File: config.mk
export PLATFORM = ihp-sg13g2
export DESIGN_NAME = instr_fetch_unit
export DESIGN_NICKNAME = d
export VERILOG_FILES = /design/src/rtl/instr_fetch_unit.sv
export SDC_FILE = /design/constraint.sdc
export NUM_CORES = 1
export LEC_CHECK = 0
export ABC_CLOCK_PERIOD_IN_PS = 1120
export BUFFER_PORTS_ARGS = -buffer_cell sg13g2_buf_2
export CAP_MARGIN = 20
export CORE_MARGIN = 20
export CORE_UTILIZATION = 45
export CTS_BUF_LIST = sg13g2_buf_8 sg13g2_buf_16
export DETAILED_ROUTE_END_ITERATION = 7
export PLACE_DENSITY_LB_ADDON = 0.05
export SLEW_MARGIN = 20
export SYNTH_ARGS = -nofsm -noshare
export SYNTH_HDL_FRONTEND = slang
export SYNTH_SLANG_ARGS = --single-unit
File: constraint.sdc
create_clock -name clk -period 1.12 [get_ports clk]
set_clock_uncertainty 0.15 [all_clocks]
set_input_delay 0 -clock clk [delete_from_list [all_inputs] [get_ports clk]]
set_output_delay 0 -clock clk [all_outputs]
set_load 0.02 [all_outputs]
File: src/rtl/instr_fetch_unit.sv
// Fetch stage: one outstanding imem read per accepted PC, {pc, instr} queued for decode.
// Min latency pc accept -> instr_valid is 3 cycles; pc_ready drops while busy or when no FIFO slot can be reserved.
module instr_fetch_unit #(
  parameter int ADDR_W     = 32,
  parameter int DATA_W     = 32,
  parameter int FIFO_DEPTH = 2
) (
  input  logic              clk,
  input  logic              reset,
  input  logic [ADDR_W-1:0] pc_in,
  input  logic              pc_valid,
  output logic              pc_ready,
  output logic              imem_req_valid,
  input  logic              imem_req_ready,
  output logic [ADDR_W-1:0] imem_addr,
  input  logic              imem_rsp_valid,
  input  logic [DATA_W-1:0] imem_rsp_data,
  input  logic              flush,
  output logic              instr_valid,
  input  logic              instr_ready,
  output logic [DATA_W-1:0] instr_out,
  output logic [ADDR_W-1:0] instr_pc
);

  localparam int PTR_W = (FIFO_DEPTH > 1) ? $clog2(FIFO_DEPTH) : 1;
  localparam int CNT_W = $clog2(FIFO_DEPTH + 1);
  localparam logic [CNT_W-1:0] DEPTH_C = CNT_W'(FIFO_DEPTH);

  typedef enum logic [1:0] {
    IDLE  = 2'd0,
    REQ   = 2'd1,
    WAIT  = 2'd2,
    DRAIN = 2'd3
  } state_t;

  state_t              state_q, state_d;
  logic [ADDR_W-1:0]   pc_q, pc_d;
  logic                flush_pend_q, flush_pend_d;

  logic [DATA_W-1:0]   dat_mem_q [FIFO_DEPTH];
  logic [ADDR_W-1:0]   pc_mem_q  [FIFO_DEPTH];
  logic [PTR_W-1:0]    head_q, head_d;
  logic [PTR_W-1:0]    tail_q, tail_d;
  logic [CNT_W-1:0]    count_q, count_d;

  logic                push;
  logic                pop;

  // A slot is reserved at acceptance, so the later push can never overflow.
  assign pc_ready    = (state_q == IDLE) && (count_q < DEPTH_C) && !flush;
  assign imem_addr   = {pc_q[ADDR_W-1:2], 2'b00};
  assign instr_valid = (count_q != '0);
  assign instr_out   = dat_mem_q[head_q];
  assign instr_pc    = pc_mem_q[head_q];
  assign pop         = instr_valid && instr_ready;

  always_comb begin
    state_d        = state_q;
    pc_d           = pc_q;
    flush_pend_d   = flush_pend_q;
    imem_req_valid = 1'b0;
    push           = 1'b0;
    case (state_q)
      IDLE: begin
        if (pc_valid && pc_ready) begin
          pc_d         = pc_in;
          flush_pend_d = 1'b0;
          state_d      = REQ;
        end
      end
      REQ: begin
        // The request is never withdrawn; a flush only marks the response for discard.
        imem_req_valid = 1'b1;
        if (imem_req_ready) begin
          state_d      = (flush || flush_pend_q) ? DRAIN : WAIT;
          flush_pend_d = 1'b0;
        end else if (flush) begin
          flush_pend_d = 1'b1;
        end
      end
      WAIT: begin
        if (imem_rsp_valid) begin
          push    = !flush;
          state_d = IDLE;
        end else if (flush) begin
          state_d = DRAIN;
        end
      end
      DRAIN: begin
        if (imem_rsp_valid) begin
          state_d = IDLE;
        end
      end
      default: state_d = IDLE;
    endcase
  end

  always_comb begin
    head_d  = head_q;
    tail_d  = tail_q;
    count_d = count_q;
    if (flush) begin
      head_d  = '0;
      tail_d  = '0;
      count_d = '0;
    end else begin
      if (push) tail_d = tail_q + PTR_W'(1);
      if (pop)  head_d = head_q + PTR_W'(1);
      case ({push, pop})
        2'b10:   count_d = count_q + CNT_W'(1);
        2'b01:   count_d = count_q - CNT_W'(1);
        default: count_d = count_q;
      endcase
    end
  end

  always_ff @(posedge clk) begin
    if (!reset) begin
      state_q      <= IDLE;
      pc_q         <= '0;
      flush_pend_q <= 1'b0;
      head_q       <= '0;
      tail_q       <= '0;
      count_q      <= '0;
      for (int i = 0; i < FIFO_DEPTH; i++) begin
        dat_mem_q[i] <= '0;
        pc_mem_q[i]  <= '0;
      end
    end else begin
      state_q      <= state_d;
      pc_q         <= pc_d;
      flush_pend_q <= flush_pend_d;
      head_q       <= head_d;
      tail_q       <= tail_d;
      count_q      <= count_d;
      if (push && !flush) begin
        dat_mem_q[tail_q] <= imem_rsp_data;
        pc_mem_q[tail_q]  <= pc_q;
      end
    end
  end

  a_rsp_only_when_outstanding: assert property (@(posedge clk) disable iff (!reset)
    imem_rsp_valid |-> (state_q == WAIT || state_q == DRAIN));

  a_no_overflow: assert property (@(posedge clk) disable iff (!reset)
    push |-> (count_q < DEPTH_C || pop));

endmodule

# Word level (Yosys, flattened, before mapping)

Memory sizes are Yosys's and may differ from the RTL's. A register that Yosys moved wholly into a read port is not among the register bits.
Cells that the tools add are included.

Register bits after elaboration: 39
Bits in writable memories: 128
Input port bits: 71
Output and inout bits: 99
Memories: 2

Memory list:

| name      | words | bits a word | read ports | clocked after memory_dff | wr ports | line | source |
|---|---|---|---|---|---|---|---|
| dat_mem_q | 2     | 32          | 1          | 1                        | 2        | 40   | `logic [DATA_W-1:0] dat_mem_q [FIFO_DEPTH];` |
| pc_mem_q  | 2     | 32          | 1          | 1                        | 2        | 41   | `logic [ADDR_W-1:0] pc_mem_q [FIFO_DEPTH];` |

Add/sub/neg operators: 4
Order comparisons: 1
Equality and inequality tests: 10
Muxes and demuxes: 29
Bitwise logic cells: 1
Reduce and logical (&&, ||, !) cells: 17

Operator list:

| kind                                                                    | count |
|---|---|
| 32-bit 2-to-1 mux                                                       | 2 |
| 32-bit OR reduction                                                     | 2 |
| 1-bit 2-to-1 mux                                                        | 19 |
| 2-bit 2-to-1 mux                                                        | 5 |
| 2-bit one-hot mux with 4 select lines                                   | 1 |
| 2-bit equality test, second input constant                              | 3 |
| 3-bit inequality test, second input constant                            | 2 |
| 2-bit nonzero test                                                      | 3 |
| 1-bit logical AND                                                       | 5 |
| 2-bit by 1-bit equality test with 1-bit output, second input constant   | 2 |
| 2-bit inequality test, second input constant                            | 2 |
| 2-bit one-hot mux with 2 select lines                                   | 1 |
| 4-bit AND reduction                                                     | 1 |
| 3-bit AND reduction                                                     | 1 |
| 1-bit adder, second input constant                                      | 2 |
| 2-bit by 1-bit adder with 2-bit output, second input constant           | 1 |
| 2-bit logical NOT                                                       | 1 |
| 2-bit < comparator, second input constant                               | 1 |
| 2-bit by 1-bit inequality test with 1-bit output, second input constant | 1 |
| 1-bit one-hot mux with 2 select lines                                   | 1 |
| 2-bit AND reduction                                                     | 1 |
| 2-bit OR reduction                                                      | 1 |
| 2-bit by 1-bit subtractor with 2-bit output, second input constant      | 1 |
| 1-bit logical NOT                                                       | 1 |
| other kinds (2)                                                         | 2 |

# Depth between registers and ports, before layout

Gate-level depths: netlist of the first run.

Depth after elaboration: 9
Mapped depth: 8

# Worst setup path after synthesis of the first run

No wires, ideal clock.

Kind: flip-flop to flip-flop
Start: register state_q[0]
End: memory dat_mem_q[0][0]
Setup time: 0.119 ns
Arrival: 0.867 ns
Path slack: -0.016 ns
Stages on the path, launching flop included: 9
Path buffers: 4
Clock period less this slack: 1.136 ns
Path through: dfrbpq_1 > buf_8 > or2_1 > buf_4 > nor2_2 > a21oi_2 > buf_8 > buf_8 > a21o_1

RTL lines:

| what                   | line | source |
|---|---|---|
| start, declared        | 36   | `state_t state_q, state_d;` |
| start signal, assigned | 130  | `state_q <= state_d;` |
| end, declared          | 40   |  |

==> results of run 1 <==
[routing by layer]
layer   share of wire, %  track usage (%)
Metal4              0.51         0.009070
Metal3                44            13.80
Metal5                 0                0
Metal2                55            21.15
[state kept, by name (all words and copies together), names as in the netlist, named ones only]
name,cells
dat_mem_q,64
pc_mem_q,64
pc_q,32
count_q,2
state_q,2
flush_pend_q,1
head_q,1
tail_q,1
[cell type report]
class	count	area, µm²
fillers	1361	8929
multi-input cells	521	5846
tie cells	170	1234
clock buffers	49	1504
clock inverters	8	43.55
repair buffers	379	6347
flip-flops and latches	168	8236
inverters	2	10.89
[what timing repair did]
action,4_1_cts,5_1_grt
endpoints found under the setup margin,206,230
gates resized for setup,226,62
pin swaps,116,19
hold endpoints to repair,123,1
hold buffers,72,1
setup buffers,18,9
[cells by family after synthesis]
logic type / share of synthesized area [%]
compound gates: 11.96
xor+xnor: 0.2948
buf+inv: 8.144
flops: 55.72
mux: 7.984
other cells: 0.09827
simple gates: 15.80
[worst register-to-register path: stages (launching register included)]
cell and delay [ns]:
dfrbpq_2 0.20, buf_8 0.09, buf_8 0.07, nor4_2 0.14, buf_8 0.15, buf_16 0.10
buf_2 0.09, nand2_1 0.06, o21ai_1 0.05
[path summary, 6_finish.rpt]
check                     end              start  cells after the start
min          dat_mem_q[1][28]  imem_rsp_data[28]                      4
min reg2reg   pc_mem_q[1][19]    pc_mem_q[1][19]                      2
max          dat_mem_q[1][13]         state_q[0]                      8
max reg2reg  dat_mem_q[1][13]         state_q[0]                      8
[synth_stat cells]
library cell	n	area share, %
nor2_2	1	0.074
nand2_1	163	8.0
and2_1	64	3.9
buf_2	6	0.37
a21oi_2	1	0.098
nor3_1	2	0.12
nor4_1	1	0.074
nand2_2	2	0.15
dfrbpq_1	168	56
buf_4	9	0.88
buf_1	51	2.5
o21ai_1	65	4.0
a221oi_1	1	0.098
or2_1	2	0.12
buf_8	27	4.3
tiehi	1	0.049
nor4_2	3	0.44
tielo	1	0.049
nand3_1	32	2.0
inv_1	2	0.074
a21o_1	64	5.5
or3_1	1	0.086
xor2_1	1	0.098
a21oi_1	37	2.3
and3_1	1	0.086
xnor2_1	2	0.20
mux2_1	65	8.0
nor2b_1	4	0.25
nor2_1	8	0.39
nand2b_2	1	0.098
[per-stage QoR]
| step | hold slack (ns) | TNS, ns | utilization [%] | total power, W | instances |
|---|---|---|---|---|---|
| 6_report | 0.02722 | -17.64 | 72.23 | 0.01542 | 1297 |
| 5_1_grt | 0.002135 | -32.62 | 72.23 | 0.01585 | 1297 |
| 4_1_cts | 0.0005905 | -17.58 | 70.80 | 0.01544 | 1291 |
| 3_5_place_dp | 0.02098 | -6.140 | 55.45 | 0.008898 | 1144 |
| 3_3_place_gp | 0.01957 | -3.792 | 55.45 | 0.008898 | 1144 |
| 2_1_floorplan | -0.05443 | -0.01426 | - | 0.008641 | 954 |
[power breakdown]
| part | total (W) | switching [W] | internal, W |
|---|---|---|---|
| Clock | 0.00618 | 0.00193 | 0.00425 |
| Combinational | 0.000957 | 0.000420 | 0.000537 |
| Sequential | 0.00828 | 0.0000572 | 0.00822 |
| Total | 0.0154 | 0.00241 | 0.0130 |
==> results.md, run 1 <==
* Drt wl/cell at around 24 µm
* Final number of max-transition violations at 0
* Critical-path top delay cell: dfrbpq_2
* Metal3 WL at 13930 µm
* CTS tree: built
* Sequential area share after synthesis at 55.72%
* Placement Setup Slack at -0.1119 ns
* Max_cap viols at 0
* Number of global-route vias before repair at 7185
* Layout Nets at 1362
* Most used cell, CP: buf_8
* Pwr dens at about 660 nW/µm²
* Final setup fails at 224
* Synth warn at 1
* Vias at between 6000 and 7000
* Worst-Margin Slew at 0.2539 ns
* Well Taps at 0
* Area post-placement at 17830 µm²
* Deepest clock path buffer count at 3
* First-pass GRT wire length at 48350 µm
* Metal4 WL post-DR at 160 µm
* Syn Inst Count at 786
* Outcome: finished with violations
* Crit share post-route at 110.3%
* CTS clock-pin slew for the worst setup and hold paths at 0.03 ns
* Critical path fanouts, max at 7
* Starting Density at 45.95%
* Worst path arrival time at 1.32 ns
* Clock tree sinks at 168
* Initial antenna violation count at 0
* Seq cells post-synth at roughly 170
* Failing checks: max-fanout violations, negative setup slack
* Final hold vios at 0
* CP bufs+invs at 5
* Share of cells above drive strength 1 at 35.54%
* ANT nets after route at 0
* DP HPWL at about 23000 µm
* Ports at 170
* P_leak at 809.0 nW
* GRT Resource Usage Total at roughly 8.5%
* Placer Congestion at 0.5330
* Final min period at approximately 1.2 ns
* Port bufs at between 150 and 200
* Core Footprint at 32150 µm²
* Number of distinct library cells after synthesis at 30
* DIE HEIGHT at ~220 µm
* Global route overflow at 0
* Row count at between 40 and 50
* Cell family with most CP delay: buffers and inverters
* Flop2flop setup slack at -0.12 ns
* Commonest non-fill, non-tap cell in the layout: buf_2
* CTS buffer count at between 40 and 50
* Die X at ~220 µm
* Final WL at approximately 31000 µm
* Worst vdd ir at 13.67 mV
* Crit end category: register
* Slew margin rel. at 89.87%
* RSZ-0062 raised after global routing: yes
* Routed length on Metal2 at 17400 µm
* Synthesized cell area at roughly 15000 µm²
* Type of the most critical hold path: in2reg
* DR pass1 iterations at 4
* H-tree Lvls at 5
* Die area at 48920 µm²
* Antenna cells at 0
* Most frequent cells in the layout: buf_2, tiehi, dfrbpq_1
* DR iter-0 viols at 209
* Critical Path RT at 1.21 ns
* Worst skew pair latency at 0.37 ns
* Post-route setup slack at -0.1155 ns
* Layout area overhead at 57.20%
* Finished Cell Area at 23220 µm²
* CP Class: reg2reg
* Max-fanout violation count at 1
* Syn Area/Cell at 18.79 µm²
* Crit-path max cell delay at 0.20 ns
* Clock Tree Root: buf_8
* Largest net degree at the start of global routing at 17
* Remaining DRCs at 0
* Fmax at around 800 MHz
* Crit-path cells: buf_8 -> buf_8 -> nor4_2 -> buf_8 -> buf_16 -> buf_2 -> nand2_1 -> o21ai_1
* Vias per cell at 4.992
* CP startpoint kind: register
No activity file was read; power rests on OpenSTA's default activity.
==> inputs of run 2 (changes only) <==
Settings changed: ABC_CLOCK_PERIOD_IN_PS 1120 to 1400.
Clock period 1.12 ns to 1.4 ns, I/O delays scaled along.
==> run 2 against run 1 <==
Net effect: the run ends with max-fanout violations unresolved; sequential power down 20%; core utilization shrank 9.7 points; final cell count is 2.7% lower; setup slack improved by 0.22 ns; worst hold slack better by 0.0014 ns; sequential share of layout area is 5.5 points higher; via count decreased by 2.4%; combinational power is 44% lower; first-iteration DRC count rose by 1.4%; routed wire length decreased by 7.1%; non-clock buffer count shrank 35.
==> results.md, run 2 (synthesized netlist as in run 1, its figures left out) <==
* First-pass GRT wire length at 44860 µm (-7.2%)
* Placed cells at 1132 (-1.0%)
* H-tree Lvls at 5 (unchanged)
* Worst-Margin Slew at 0.1924 ns (-0.06157 ns)
* P_leak at 894.3 nW (+11%)
* Drt wl/cell at 23.19 µm (-4.5%)
* Max-fanout violation count at 1 (unchanged)
* Global routing's busiest layer: Metal2
* Crit-path max cell delay at 0.19 ns (about the same)
* Slew margin rel. at 92.33% (+2.5 points)
* Routing usage on Metal2 at 19.34% (-1.8 points)
* Metal4 WL post-DR at 412 µm (+160%)
* Remaining DRCs at 0 (unchanged)
* Port bufs at 167 (unchanged)
* Antenna cells at 0 (unchanged)
* Clock tree sinks at 168 (unchanged)
* Cell family with most CP delay: buffers and inverters
* CP bufs+invs at 3 (-2)
* Die X at 221.2 µm (unchanged)
* Multi-input logic area at 5325 µm² (-8.9%)
* Hold_sp: imem_rsp_data[30]
* Post-CTS setup buffer count at 0 (-18)
* Layout Nets at 1327 (-2.6%)
* Register Area at 8236 µm² (unchanged)
* Starting Density at 45.95% (unchanged)
* Crit end category: output port
* Pwr dens at 601.6 nW/µm² (-9.4%)
* Most frequent cells in the layout: buf_2, tiehi, dfrbpq_1
* Initial antenna violation count at 0 (unchanged)
* CTS clock-pin slew for the worst setup and hold paths at 0.03 ns (about the same)
* R2R cell count at 6 (-2)
* Final setup fails at 0 (-100%)
* DP HPWL at 22600 µm (-1.6%)
* Finished Cell Area at 20110 µm² (-13%)
* Core Util, Final at 62.57% (-9.7 points)
* Crit-path cells: buf_2 -> buf_4 -> mux2_1 -> buf_2
* Worst vdd ir at 10.08 mV (-26%)
* Deepest clock path buffer count at 3 (unchanged)
* Layout area overhead at 36.17%
* Max_cap viols at 0 (unchanged)
* Vias per cell at 5.007 (+0.30%)
* Core Footprint at 32150 µm² (unchanged)
* Flop2flop setup slack at 0.11 ns (+0.23 ns)
* Vias at 6319 (-2.4%)
* Placer Congestion at 0.5317 (-0.24%)
* CP Class: reg2out
* CTS buffer count at 49 (unchanged)
* Failing checks: max-fanout violations
* Crit share post-route at 92.83%
* DR pass1 iterations at 4 (unchanged)
* CP startpoint kind: register
* Final WL at 29260 µm (-7.1%)
* Clock Tree Root: buf_8
* Commonest non-fill, non-tap cell in the layout: buf_2
* Metal4 Use GR at 0.1361% (+0.13 points)
* Outcome: finished with violations
* Grt Metal3 use at 13.10% (-0.70 points)
* Hold path depth at 4 (unchanged)
* Most used cell, CP: buf_2
* Post-Layout Cell Count at 1262 (-2.7%)
* Number of global-route vias before repair at 6831 (-4.9%)
* Fmax at 769.4 MHz
* Worst skew pair latency at 0.37 ns (about the same)
* DIE HEIGHT at 221.2 µm (unchanged)
* Fillers at 1644 (+21%)
* Routed length on Metal2 at 15630 µm (-10%)
* Share of cells above drive strength 1 at 21.39% (-14 points)
* Row count at 47 (unchanged)
* Final hold vios at 0 (unchanged)
* GRT Resource Usage Total at 7.976% (-0.57 points)
* Largest net degree at the start of global routing at 17 (unchanged)
* ANT nets after route at 0 (unchanged)
* Worst path arrival time at 1.15 ns (-0.17 ns)
* Metal3 WL at 13210 µm (-5.2%)
* Critical R2R Capture: state_q[0]
* Final min period at roughly 1.3 ns
* R2r startpoint: count_q[1]
* Regs by FF count: dat_mem_q: 64 flops, pc_mem_q: 64 flops, pc_q: 32 flops
* DR iter-0 viols at 212 (+1.4%)
* Well Taps at 0 (unchanged)
* Die area at 48920 µm² (unchanged)
* Final number of max-transition violations at 0 (unchanged)
* Critical path fanouts, max at 8 (+1)
* CTS tree: built
* RSZ-0062 raised after global routing: no
* Ports at 170 (unchanged)
* Critical Path RT at 1.25 ns (+0.04 ns)
* Type of the most critical hold path: in2reg
* Critical-path top delay cell: dfrbpq_2
* Hold EP: dat_mem_q[1][30]
* Global route overflow at 0 (unchanged)
* Area post-placement at 17250 µm² (-3.2%)
[run 2: through the flow]
step                      worst slack [ns]  hold WS [ns]  total power [W]   TNS, ns
after floorplan                     0.2645      -0.05443         0.006913         0
after global placement             0.07793       0.01919         0.007061         0
after detailed placement           -0.1901       0.01862         0.007066    -1.393
after CTS                         -0.01244      0.003783          0.01218  -0.02537
after global routing              0.007176      0.009070          0.01246         0
final                               0.1004       0.02860          0.01210         0
[run 2: routing by layer]
metal | part of all wire, % | vias up
Metal2 | 53 | 2735
Metal5 | 0.021 | -
Metal3 | 45 | 60
Metal1 | - | 3522
Metal4 | 1.4 | 2
[run 2: timing repair]
action,4_1_cts,5_1_grt
setup endpoints to repair,60,64
gates resized for setup,16,11
hold buffers,74,0
hold endpoints to repair,132,0
pin swaps,0,2
[run 2: how the worst max path moves through the flow]
stage,start,end,slack (ns),cells after the start
after global placement,state_q[1],dat_mem_q[0][10],0.08,6
after CTS,register,instr_out[12],-0.01,5
after floorplan,state_q[0],dat_mem_q[0][0],0.26,8
final,register,instr_pc[31],0.10,4
after global routing,register,instr_pc[31],0.007,4
after detailed placement,state_q[1],dat_mem_q[1][25],-0.19,9
[run 2: power by group]
part / switching (W) / internal, W
logic: 0.000273 / 0.000259
clock network: 0.00155 / 0.00340
registers: 0.0000386 / 0.00658
total: 0.00186 / 0.0102
[run 2: final cells by class]
cell class	count	share of cell area, %
flip-flops and latches	168	40.94
multi-input cells	521	26.47
repair buffers	344	18.70
clock buffers	49	7.478
tie cells	170	6.134
clock inverters	8	0.2165
inverters	2	0.05412
[run 2: worst min-delay path, stage by stage]
cell and delay, ns:
dlygate4sd3_1 0.36, buf_2 0.08, nand2_1 0.03, o21ai_1 0.04
==> inputs of run 3 (changes only) <==
Settings changed: CORE_UTILIZATION 45 to 50.
==> run 3 against run 2 <==
Net effect: the flow still finishes with violations (max-fanout violations); design area fell by 0.16%; global-route usage rose by 0.82 points; die area fell by 8.2%; fmax fell by 1.5%; critical path depth rose by 2; critical endpoint is now pc_mem_q[0][3]; highest routed layer is now Metal4.
==> results.md, run 3 (synthesized netlist as in run 1, its figures left out) <==
* DR iter-0 viols at 240 (+13%)
* Metal3 WL at 13760 µm (+4.1%)
* Int Pwr at 0.01023 W (about the same)
* Final setup TNS at 0 ns (unchanged)
* Critical path fanouts, max at 7 (-1)
* Slew margin rel. at 92.09% (-0.24 points)
* Core Util, Final at 70.46% (+7.9 points)
* Layout Nets at 1330 (+0.23%)
* Share of cells above drive strength 1 at 20.79% (-0.60 points)
* Sw Share at 15.35% (-0.036 points)
* Port bufs at 167 (unchanged)
* DIE HEIGHT at 211.9 µm (-4.2%)
* Die area at 44890 µm² (-8.2%)
* Clock power share at 40.9% (about the same)
* Drt wl/cell at 23.11 µm (-0.36%)
* Antenna cells at 0 (unchanged)
* CTS tree: built
* Vias per cell at 5.052 (+0.90%)
* Outcome: finished with violations
* RSZ-0062 raised after global routing: no
* Fillers at 1313 (-20%)
* Die X at 211.9 µm (-4.2%)
* Worst path arrival time at 1.42 ns (+0.27 ns)
* Crit end category: register
* ANT nets after route at 0 (unchanged)
* CTS clock-pin slew for the worst setup and hold paths at 0.03 ns (about the same)
* Core Footprint at 28500 µm² (-11%)
* Placer Congestion at 0.5533 (+4.1%)
* GRT Resource Usage Total at 8.800% (+0.82 points)
* Initial antenna violation count at 0 (unchanged)
* Ports at 170 (unchanged)
* First-pass GRT wire length at 46120 µm (+2.8%)
* Logic pwr share at 4.3% (about the same)
* Routed length on Metal2 at 15220 µm (-2.6%)
* Most frequent cells in the layout: buf_2, tiehi, dfrbpq_1
* Vias at 6391 (+1.1%)
* Regs by FF count: dat_mem_q: 64 flops, pc_mem_q: 64 flops, pc_q: 32 flops
* Final hold vios at 0 (unchanged)
* Global route overflow at 0 (unchanged)
* Pwr dens at 602.0 nW/µm² (about the same)
* Remaining DRCs at 0 (unchanged)
* Switching Power at 0.001856 W (-0.33%)
* H-tree Lvls at 5 (unchanged)
* Seq pwr share at 54.7% (about the same)
* Multi-input logic area at 5323 µm² (about the same)
* Largest net degree at the start of global routing at 17 (unchanged)
* Clock Tree Root: buf_8
* Type of the most critical hold path: in2reg
* Commonest non-fill, non-tap cell in the layout: buf_2
* Final number of max-transition violations at 0 (unchanged)
* Register Area at 8234 µm² (about the same)
* Fmax at 758.0 MHz (-1.5%)
* Starting Density at 51.83% (+5.9 points)
* Metal4 WL post-DR at 253 µm (-39%)
* Worst-Margin Slew at 0.1984 ns (+0.005996 ns)
* Final WL at 29230 µm (-0.12%)
* Worst skew pair latency at 0.37 ns (about the same)
* Worst vdd ir at 6.845 mV (-32%)
* Total power at 0.01209 W (about the same)
* Post-Layout Cell Count at 1265 (+0.24%)
* DP HPWL at 22300 µm (-1.3%)
* Final setup fails at 0 (unchanged)
* Max_cap viols at 0 (unchanged)
* CP startpoint kind: register
* Clock tree sinks at 168 (unchanged)
* Deepest clock path buffer count at 3 (unchanged)
* Max-fanout violation count at 1 (unchanged)
* CP Class: reg2reg
* Critical Path RT at 1.50 ns (+0.25 ns)
* Placed cells at 1129 (-0.27%)
* Final min period at 1.319 ns (+0.01964 ns)
* CTS buffer count at 49 (unchanged)
* Well Taps at 0 (unchanged)
* P_leak at 674.4 nW (-25%)
* Layout area overhead at 35.95%
* DR pass1 iterations at 4 (unchanged)
* Failing checks: max-fanout violations
* Row count at 44 (-6.4%)
* Number of global-route vias before repair at 6941 (+1.6%)
* Crit share post-route at 94.23% (+1.4 points)
-- run 3: cell count changes in the layout (fill, tap and decap cells not counted) --
cell | before | now
buf_1 | 61 | 70
buf_2 | 188 | 189
buf_4 | 10 | 4
mux2_2 | 1 | 0
dfrbpq_2 | 3 | 2
dfrbpq_1 | 165 | 166
mux2_1 | 64 | 65
dlygate4sd3_1 | 74 | 73
-- run 3: layer usage --
layer   track usage (%)  share of wire (%)
Metal5                0                  0
Metal4          0.03947               0.87
Metal2            20.88                 52
Metal3            14.91                 47
-- run 3: critical path: stages (launching register included) --
cell	delay, ns
dfrbpq_1	0.23
nand2_2	0.12
nor4_2	0.17
buf_2	0.16
buf_1	0.18
and2_1	0.13
a21o_1	0.07
-- run 3: final timing paths --
kind	start	slack (ns)	cells after the start	endpoint
worst max-delay path	state_q[1]	0.08	6	pc_mem_q[0][3]
worst min-delay path	imem_rsp_data[4]	0.02	4	dat_mem_q[1][4]
worst max register to register	state_q[1]	0.08	6	pc_mem_q[0][3]
worst min register to register	flush_pend_q	0.13	2	flush_pend_q
-- run 3: timing repair --
action | 4_1_cts | 5_1_grt
pin swaps | 1 | 1
setup buffers | 1 | 5
endpoints found under the hold margin | 130 | 1
hold buffers | 73 | 1
resized for setup | 6 | 8
endpoints found under the setup margin | 31 | 25
-- run 3: power groups by stage --
stage / Combinational (W) / Sequential [W] / Clock (W)
after detailed placement: 0.000382 / 0.00667 / 0
final: 0.000526 / 0.00661 / 0.00495
after CTS: 0.000510 / 0.00662 / 0.00501
after global placement: 0.000382 / 0.00667 / 0
after floorplan: 0.000264 / 0.00665 / 0
after global routing: 0.000579 / 0.00662 / 0.00524
-- run 3: area by class of cell --
type                    instances  share of cell area [%]
clock buffers                  49                   7.490
clock inverters                 8                  0.2168
inverters                       2                 0.05421
multi-input cells             521                   26.51
flip-flops and latches        168                   41.00
tie cells                     170                   6.144
repair buffers                347                   18.59
-- run 3: stage by stage --
stage / instance area (µm²) / hold slack (ns) / setup slack (ns)
finish: 20080 / 0.02313 / 0.08072
global route: 20080 / 0.004394 / 0.001779
CTS: 20020 / 0.0009435 / 0.002827
detailed placement: 17240 / 0.01941 / 0.06559
global placement: 17240 / 0.01805 / 0.1148
floorplan: 15990 / -0.05443 / 0.2645
